**config.mk**
```make
export PLATFORM = asap7
export DESIGN_NAME = afifo_rd_drain
export DESIGN_NICKNAME = d
export VERILOG_FILES = /design/src/rtl/afifo_rd_drain.sv
export SDC_FILE = /design/constraint.sdc
export NUM_CORES = 1
export LEC_CHECK = 0
export BUFFER_PORTS_ARGS = -buffer_cell BUFx4_ASAP7_75t_R
export CAP_MARGIN = 30
export CORE_MARGIN = 1
export CORE_UTILIZATION = 43
export CORNER = TC
export CTS_BUF_LIST = BUFx16f_ASAP7_75t_R
export DETAILED_ROUTE_END_ITERATION = 10
export PLACE_DENSITY_LB_ADDON = 0.08
export SETUP_SLACK_MARGIN = 5.0
export SLEW_MARGIN = 0
export SYNTH_ARGS = -nofsm -noshare
export SYNTH_HDL_FRONTEND = slang
export SYNTH_SLANG_ARGS = --single-unit
```
**constraint.sdc**
```tcl
# times in ps, capacitances in fF
create_clock -name rclk -period 430 [get_ports rclk]
set_clock_uncertainty 15 [all_clocks]
set_input_delay 43 -clock rclk [delete_from_list [all_inputs] [get_ports rclk]]
set_output_delay 43 -clock rclk [all_outputs]
set_load 2 [all_outputs]
```
**src/rtl/afifo_rd_drain.sv**
```systemverilog
// Read-domain drain engine for the async FIFO: pops via rinc/rempty into a 2-entry skid buffer feeding a valid/ready stream.
// Define AFIFO_DRAIN_CHECK_EN to build the incrementing-pattern data checker that drives err.
module afifo_rd_drain #(
  parameter int DATA_WIDTH = 8,
  parameter int LEN_WIDTH  = 16
) (
  input  logic                  rclk,
  input  logic                  rrst,
  input  logic                  start,
  input  logic                  stop,
  input  logic [LEN_WIDTH-1:0]  burst_len,
  input  logic                  rempty,
  input  logic [DATA_WIDTH-1:0] rdata,
  output logic                  rinc,
  output logic                  m_valid,
  input  logic                  m_ready,
  output logic [DATA_WIDTH-1:0] m_data,
  output logic                  busy,
  output logic                  done,
  output logic [LEN_WIDTH-1:0]  pop_count,
  output logic                  err
);

  typedef enum logic [1:0] {IDLE, RUN, FLUSH} state_t;

  state_t                            state, state_nxt;
  logic                              done_nxt;
  logic [LEN_WIDTH-1:0]              remaining;
  logic                              cont;
  logic                              inflight;
  logic [1:0]                        buf_cnt;
  logic [1:0][DATA_WIDTH-1:0]        buf_mem;
  logic                              wr_ptr, rd_ptr;
  logic                              push, pull, credit_ok, len_ok, last_pop, flush_empty, go;

  // Credit counts the word already in flight so a capture never lands in a full buffer.
  assign credit_ok   = (buf_cnt + {1'b0, inflight}) < 2'd2;
  assign len_ok      = cont || (remaining != '0);
  assign rinc        = (state == RUN) && !rempty && credit_ok && len_ok && !rrst;
  assign push        = inflight;
  assign pull        = m_valid && m_ready;
  assign last_pop    = rinc && !cont && (remaining == LEN_WIDTH'(1));
  assign flush_empty = !inflight && (buf_cnt == 2'd0);
  assign go          = (state == IDLE) && start;

  assign m_valid = (buf_cnt != 2'd0);
  assign m_data  = buf_mem[rd_ptr];
  assign busy    = (state != IDLE);

  always_comb begin
    state_nxt = state;
    done_nxt  = 1'b0;
    case (state)
      IDLE:  if (start) state_nxt = RUN;
      RUN:   if (stop || last_pop) state_nxt = FLUSH;
      FLUSH: if (flush_empty) begin
               state_nxt = IDLE;
               done_nxt  = 1'b1;
             end
      default: state_nxt = IDLE;
    endcase
  end

  always_ff @(posedge rclk) begin
    if (rrst) begin
      state     <= IDLE;
      done      <= 1'b0;
      inflight  <= 1'b0;
      buf_cnt   <= 2'd0;
      wr_ptr    <= 1'b0;
      rd_ptr    <= 1'b0;
      remaining <= '0;
      cont      <= 1'b0;
      pop_count <= '0;
    end else begin
      state    <= state_nxt;
      done     <= done_nxt;
      inflight <= rinc;
      if (go) begin
        remaining <= burst_len;
        cont      <= (burst_len == '0);
        pop_count <= '0;
      end else if (rinc) begin
        pop_count <= pop_count + LEN_WIDTH'(1);
        if (!cont) remaining <= remaining - LEN_WIDTH'(1);
      end
      if (push) wr_ptr <= ~wr_ptr;
      if (pull) rd_ptr <= ~rd_ptr;
      case ({push, pull})
        2'b10:   buf_cnt <= buf_cnt + 2'd1;
        2'b01:   buf_cnt <= buf_cnt - 2'd1;
        default: buf_cnt <= buf_cnt;
      endcase
    end
  end

  // Data storage needs no reset; buf_cnt qualifies it.
  always_ff @(posedge rclk) begin
    if (push) buf_mem[wr_ptr] <= rdata;
  end

`ifdef AFIFO_DRAIN_CHECK_EN
  logic [DATA_WIDTH-1:0] exp_data;
  logic                  exp_vld;
  logic                  err_q;

  // Expectation always follows the received word, so one bad word flags once and resyncs.
  always_ff @(posedge rclk) begin
    if (rrst) begin
      exp_vld  <= 1'b0;
      exp_data <= '0;
      err_q    <= 1'b0;
    end else if (go) begin
      exp_vld <= 1'b0;
      err_q   <= 1'b0;
    end else if (push) begin
      exp_vld  <= 1'b1;
      exp_data <= rdata + DATA_WIDTH'(1);
      if (exp_vld && (rdata != exp_data)) err_q <= 1'b1;
    end
  end

  assign err = err_q;
`else
  assign err = 1'b0;
`endif

endmodule
```
==> results of run 1 <==
==> metrics by stage <==
| step | total power, mW | utilization | cell area [um2] | hold slack [ps] |
|---|---|---|---|---|
| 3_5_place_dp | 0.300 | 0.513 | 49.5 | 52.3 |
| 2_1_floorplan | 0.272 | - | 42.7 | 35.4 |
| 4_1_cts | 0.576 | 0.556 | 53.7 | 8.35 |
| 6_report | 0.574 | 0.556 | 53.7 | 9.35 |
| 3_3_place_gp | 0.300 | 0.513 | 49.5 | 52.0 |
| 5_1_grt | 0.588 | 0.556 | 53.7 | 8.49 |
==> state kept, by name (all words and copies together) (netlist names) <==
signal     count
wr_ptr         1
state          2
pop_count     16
buf_cnt        2
done           1
cont           1
buf_mem       16
remaining     16
inflight       1
rd_ptr         1
==> placed cells by master (no fill, tap or decap), types with 14 or more instances in the layout <==
cell type,synthesis,final
AND2x2,14,14
AND3x1,22,22
AO21x1,21,21
BUFx4,0,57
DFFHQNx1,57,57
INVx1,41,41
NAND2x1,22,22
NOR2x1,27,27
OA21x2,29,29
OR3x1,15,15
==> cells in the mapped netlist, types with 2 or more instances <==
library cell / instances
XNOR2x1: 2
OA211x2: 8
OR5x1: 5
AND3x1: 22
XNOR2x2: 8
NOR2x1: 27
DFFHQNx1: 57
OR3x1: 15
OAI21x1: 9
NAND2x1: 22
AO21x1: 21
AOI21x1: 8
INVx1: 41
AO32x1: 2
OR2x2: 3
AND4x1: 12
OA21x2: 29
BUFx2: 20
AND5x1: 3
AND2x2: 14
OR4x1: 13
==> worst min path at each step <==
stage	start	endpoint	slack [ps]	cells after the start
2_1_floorplan	burst_len[0]	remaining[0]	35	2
3_3_place_gp	remaining[7]	remaining[7]	52	2
3_5_place_dp	remaining[7]	remaining[7]	52	2
4_1_cts	rrst	remaining[11]	8	2
5_1_grt	rrst	remaining[11]	8	2
6_report	rrst	remaining[11]	9	2
==> worst register-to-register path, stage by stage, from the launching register on <==
cell and delay (ps):
DFFHQNx1 61, OR4x1 54, OR5x1 60, OR5x1 66, OR5x1 61, XNOR2x1 27, AND2x4 20
==> where the power goes <==
group	total, mW	internal, mW	switching [mW]
clock	0.277	0.194	0.0831
combinational	0.0990	0.0579	0.0411
sequential	0.198	0.183	0.0152
==> cells by family (layout without fill, tap and decap cells) <==
kind of cell    Yosys count  in the layout  share of synthesized area
simple gates            138            138                      0.298
xor+xnor                 11             11                     0.0420
compound gates           78             78                      0.190
flops                    57             57                      0.389
other cells               1              1                    0.00102
buf+inv                  63            119                     0.0795
==> area by class of cell <==
type,count,area (um2)
Tap cell,72,2.10
Multi-Input combinational cell,227,22.7
Clock inverter,4,0.306
Sequential cell,57,16.6
Timing Repair Buffer,61,6.23
Fill cell,530,42.9
Clock buffer,12,3.85
Tie cell,1,0.0437
Inverter,42,1.85
==> metal layers <==
| layer | track usage | vias up | share of wire |
|---|---|---|---|
| M2 | 0.178 | 1624 | 0.45 |
| M5 | 0.0295 | 0 | 0.047 |
| M6 | 0 | 0 | 0 |
| M3 | 0.128 | 133 | 0.43 |
| M7 | 0 | - | 0 |
| M4 | 0.0288 | 48 | 0.069 |
| M1 | - | 1283 | - |
==> flow_summary.toml, run 1 <==
[power]
total_leakage_power_nw = 52.6
powerDensity_nw_per_um2 = 10700
ir_worst_vdd_v = 0.00459

[logic_synthesis]
syn_inst = 348
synth.yosys.seq_area_share = 0.389
yosysTopAreaCell = "DFFHQNx1"
synth-seq-cells = 57
syn_nets = 378
netlist_area_um2 = 42.7
synth_ff_type = "DFFHQNx1"
async_reset_ff_frac = 0
synth_warnings = 1
synth_area_leaders = "DFFHQNx1, OA21x2, NOR2x1"
synth_area_per_cell_um2 = 0.123
synthDistinctLibCells = 28
yosysTopAreaCellShare = 0.389

[clock_network]
cts_htree_levels = 3
cts_made_buffers = 9
clk_latency_ps = 47
clock_sinks = 57
clk_path_buf_depth = 2
hold_buffers = 0
postCtsSetupBuffers = 0
clk_pin_slew_ps = 10
cts_resized = 0
cts_root_buf = "BUFx16f"
cts_tree = "built"

[place]
port_buffers = 57
hpwl_um = 594
place_inst = 460
place_ws_ps = 64.4
place.gp.congestion = 0.536

[drt]
routed-via-count = 3088
route.detailed.drc = 0
wl_m4_um = 56
drt-total-wl_um = 815
drt_iter0_markers = 57
viasPerCell = 6.49
m2_length_um = 370
ant_nets = 0
dr.pass1.iters = 3
dr_wl_m3_um = 350
post_drt_wl_per_cell_um = 1.71

[setup_path]
worstSetupStartpoint = "pop_count[3]"
endpoint_kind = "flip-flop"
r2r-end = "pop_count[15]"
critPathTopFamily = "simple AND/OR/NAND/NOR gates"
rrSetupSlack_ps = 62
cp.arrival_ps = 395
timing.rr.start = "pop_count[3]"
crit_chain = "OR4x1 -> OR5x1 -> OR5x1 -> OR5x1 -> XNOR2x1 -> AND2x4"
cp.buffers_inverters = 0
cp_num_cells = 6
worstPathRequired_ps = 457
crit_fanout = 5
r2r_cells = 6
timing.critical_path.to = "pop_count[15]"
worst_path_max_delay_cell = "OR5x1"
cpMostUsedCell = "OR5x1"
start_kind = "flip-flop"
critical-path-max-stage-delay_ps = 66
critical_path_class = "flip-flop to flip-flop"

[die]
start_util = 0.442
io_pins = 59
fp.coreArea_um2 = 96.6
fp-row-count = 36
dieArea_um2 = 143
die-height_um = 12.0
die_w_um = 12.0

[timing]
tightest_slew_ps = 160
period_share = 0.855
rsz0062_at_grt = "no"
fin_ws_ps = 62.3
finalSetupViolCount = 0
fin_crit_ps = 368
fin_tns_setup_ps = 0
relSlewSlack = 0.500
clock.fmax_mhz = 2720
finalHoldViolations = 0
finalMaxSlewViolations = 0

[final_layout]
finalNetCount = 429
drive_above_1_share = 0.354
fin_cells = 476
syn2layout_area_growth_pct = 25.6
diodes = 0

[outcome]
status = "finished, final reports clean"

[grt]
grt_pass1_wl_mm = 1.32
grt.overflow.total = 0
grtUsageTotal = 0.0736
grt_max_degree = 23
grt_pass1_vias = 2946

[flow_run]
maxCapViolCount = 0

[worst_hold_path]
hp-class = "input pin to flip-flop"
No activity file was read; power rests on OpenSTA's default activity.
==> run 2, diff against run 1 <==
--- a/config.mk
+++ b/config.mk
@@ -10,7 +10,6 @@
 export CORE_MARGIN = 1
 export CORE_UTILIZATION = 43
 export CORNER = TC
-export CTS_BUF_LIST = BUFx16f_ASAP7_75t_R
 export DETAILED_ROUTE_END_ITERATION = 10
 export PLACE_DENSITY_LB_ADDON = 0.08
 export SETUP_SLACK_MARGIN = 5.0
==> run 2 against run 1 <==
Worst hold slack got worse by 3.7 ps. Die area did not move. Count of clock-buffer cells in the layout rose by 1. Setup slack got worse by 21 ps. Clock power fell by 41%. Core utilization fell by 0.076 points. First-iteration DRC count rose by 49%. Sequential cell count did not move.
==> flow_summary.toml, run 2 (synthesis results as in run 1) <==
[final_layout]
final_cell_mix = "DFFHQNx1, BUFx4, INVx1"
diodes = 0
finish.utilization = 0.555
seq_area_um2 = 16.6
fin_cells = 500
finalNetCount = 453
syn2layout_area_growth_pct = 25.4
final_area_um2 = 53.6
drive_above_1_share = 0.390
fillCellCount = 535
multi_input_area_um2 = 22.7
reg_top3 = "buf_mem (16), pop_count (16), remaining (16)"

[grt]
grtUsageTotal = 0.0739
grt_max_degree = 23
grt.overflow.total = 0
grt_pass1_wl_mm = 1.33
grt_pass1_vias = 3018

[die]
die-height_um = 12.0
die_w_um = 12.0
start_util = 0.442
fp-row-count = 36
fp.coreArea_um2 = 96.6
io_pins = 59
dieArea_um2 = 143

[power]
powerDensity_nw_per_um2 = 8580
total_leakage_power_nw = 50.9
clockPowerShare = 0.354
ir_worst_vdd_v = 0.00388
seqPwrFrac = 0.423
p_int_uw = 337
power_uw = 460
power_frac_comb = 0.223
power.switching_uw = 122
swShare = 0.266

[timing]
finalSetupViolCount = 0
clock.fmax_mhz = 2570
finalHoldViolations = 0
period_share = 0.904
fin_crit_ps = 389
relSlewSlack = 0.499
tightest_slew_ps = 160
fin_tns_setup_ps = 0
rsz0062_at_grt = "no"
finalMaxSlewViolations = 0

[drt]
route.detailed.drc = 0
drt-total-wl_um = 814
wl_m4_um = 58
ant_nets = 0
m2_length_um = 364
drt_iter0_markers = 85
dr_wl_m3_um = 351
dr.pass1.iters = 3
routed-via-count = 3205
viasPerCell = 6.41
post_drt_wl_per_cell_um = 1.63

[setup_path]
crit_fanout = 9
worstPathRequired_ps = 372
rrSetupSlack_ps = 60
critical_path_class = "flip-flop to output port"
endpoint_kind = "output port"
start_kind = "flip-flop"
cp.arrival_ps = 331

[outcome]
status = "finished, final reports clean"

[clock_network]
cts_root_buf = "BUFx2"
clock_sinks = 57
cts_tree = "built"
cts_htree_levels = 3
cts_made_buffers = 9
postCtsSetupBuffers = 0
cts_resized = 0
clk_path_buf_depth = 2
clk_latency_ps = 64
clk_pin_slew_ps = 34
hold_buffers = 14

[place]
hpwl_um = 594
place_inst = 460
place_area_um2 = 49.5
place.gp.congestion = 0.536
port_buffers = 57

[worst_hold_path]
hp-class = "input pin to flip-flop"

[flow_run]
maxCapViolCount = 0
==> run 2: changes by cell type in the layout (fill, tap and decap cells not counted) <==
cell	previous run	this run
BUFx4f	0	1
BUFx2	0	33
BUFx16f	12	0
BUFx24	0	3
INVx2	2	1
==> run 2: area by class of cell <==
class / count / area share
Multi-Input combinational cell: 227 / 0.423
Sequential cell: 57 / 0.310
Timing Repair Buffer: 85 / 0.149
Tap cell: 72 / 0.0392
Clock buffer: 13 / 0.0389
Inverter: 42 / 0.0346
Clock inverter: 3 / 0.00463
Tie cell: 1 / 0.000816
==> run 2: final timing paths <==
| path | start | endpoint | depth (start not counted) |
|---|---|---|---|
| hold / removal | rdata[6] | buf_mem[6] | 3 |
| setup / recovery | cont | rinc | 5 |
| hold reg to reg | pop_count[2] | pop_count[2] | 1 |
| setup reg to reg | pop_count[1] | pop_count[15] | 6 |
==> run 2: stage by stage <==
| step | setup slack (ps) | hold WS, ps |
|---|---|---|
| 6_report | 41.4 | 5.62 |
| 5_1_grt | 24.0 | 0.0445 |
| 4_1_cts | 41.6 | 0.192 |
| 3_5_place_dp | 64.4 | 52.3 |
| 3_3_place_gp | 68.1 | 52.0 |
| 2_1_floorplan | 77.7 | 35.4 |
==> run 2: power by group through the flow <==
stage               clock network [mW]  logic [mW]  registers, mW
floorplan                            0      0.0730          0.199
global placement                     0      0.0986          0.201
detailed placement                   0      0.0988          0.202
CTS                              0.165       0.101          0.195
global route                     0.171       0.108          0.196
finish                           0.163       0.102          0.195
==> run 2: layer usage <==
metal	up-vias	share of wire	GRT usage
M1	1331	-	-
M2	1675	0.45	0.181
M3	153	0.43	0.129
M4	46	0.071	0.0253
M5	0	0.048	0.0313
M6	0	0	0
M7	-	0	0
==> run 2: critical path: stages, from the launching register on <==
cell and delay, ps:
DFFHQNx1 85, AND5x1 51, AND4x1 43, OR3x2 32
INVx2 20, BUFx4 34
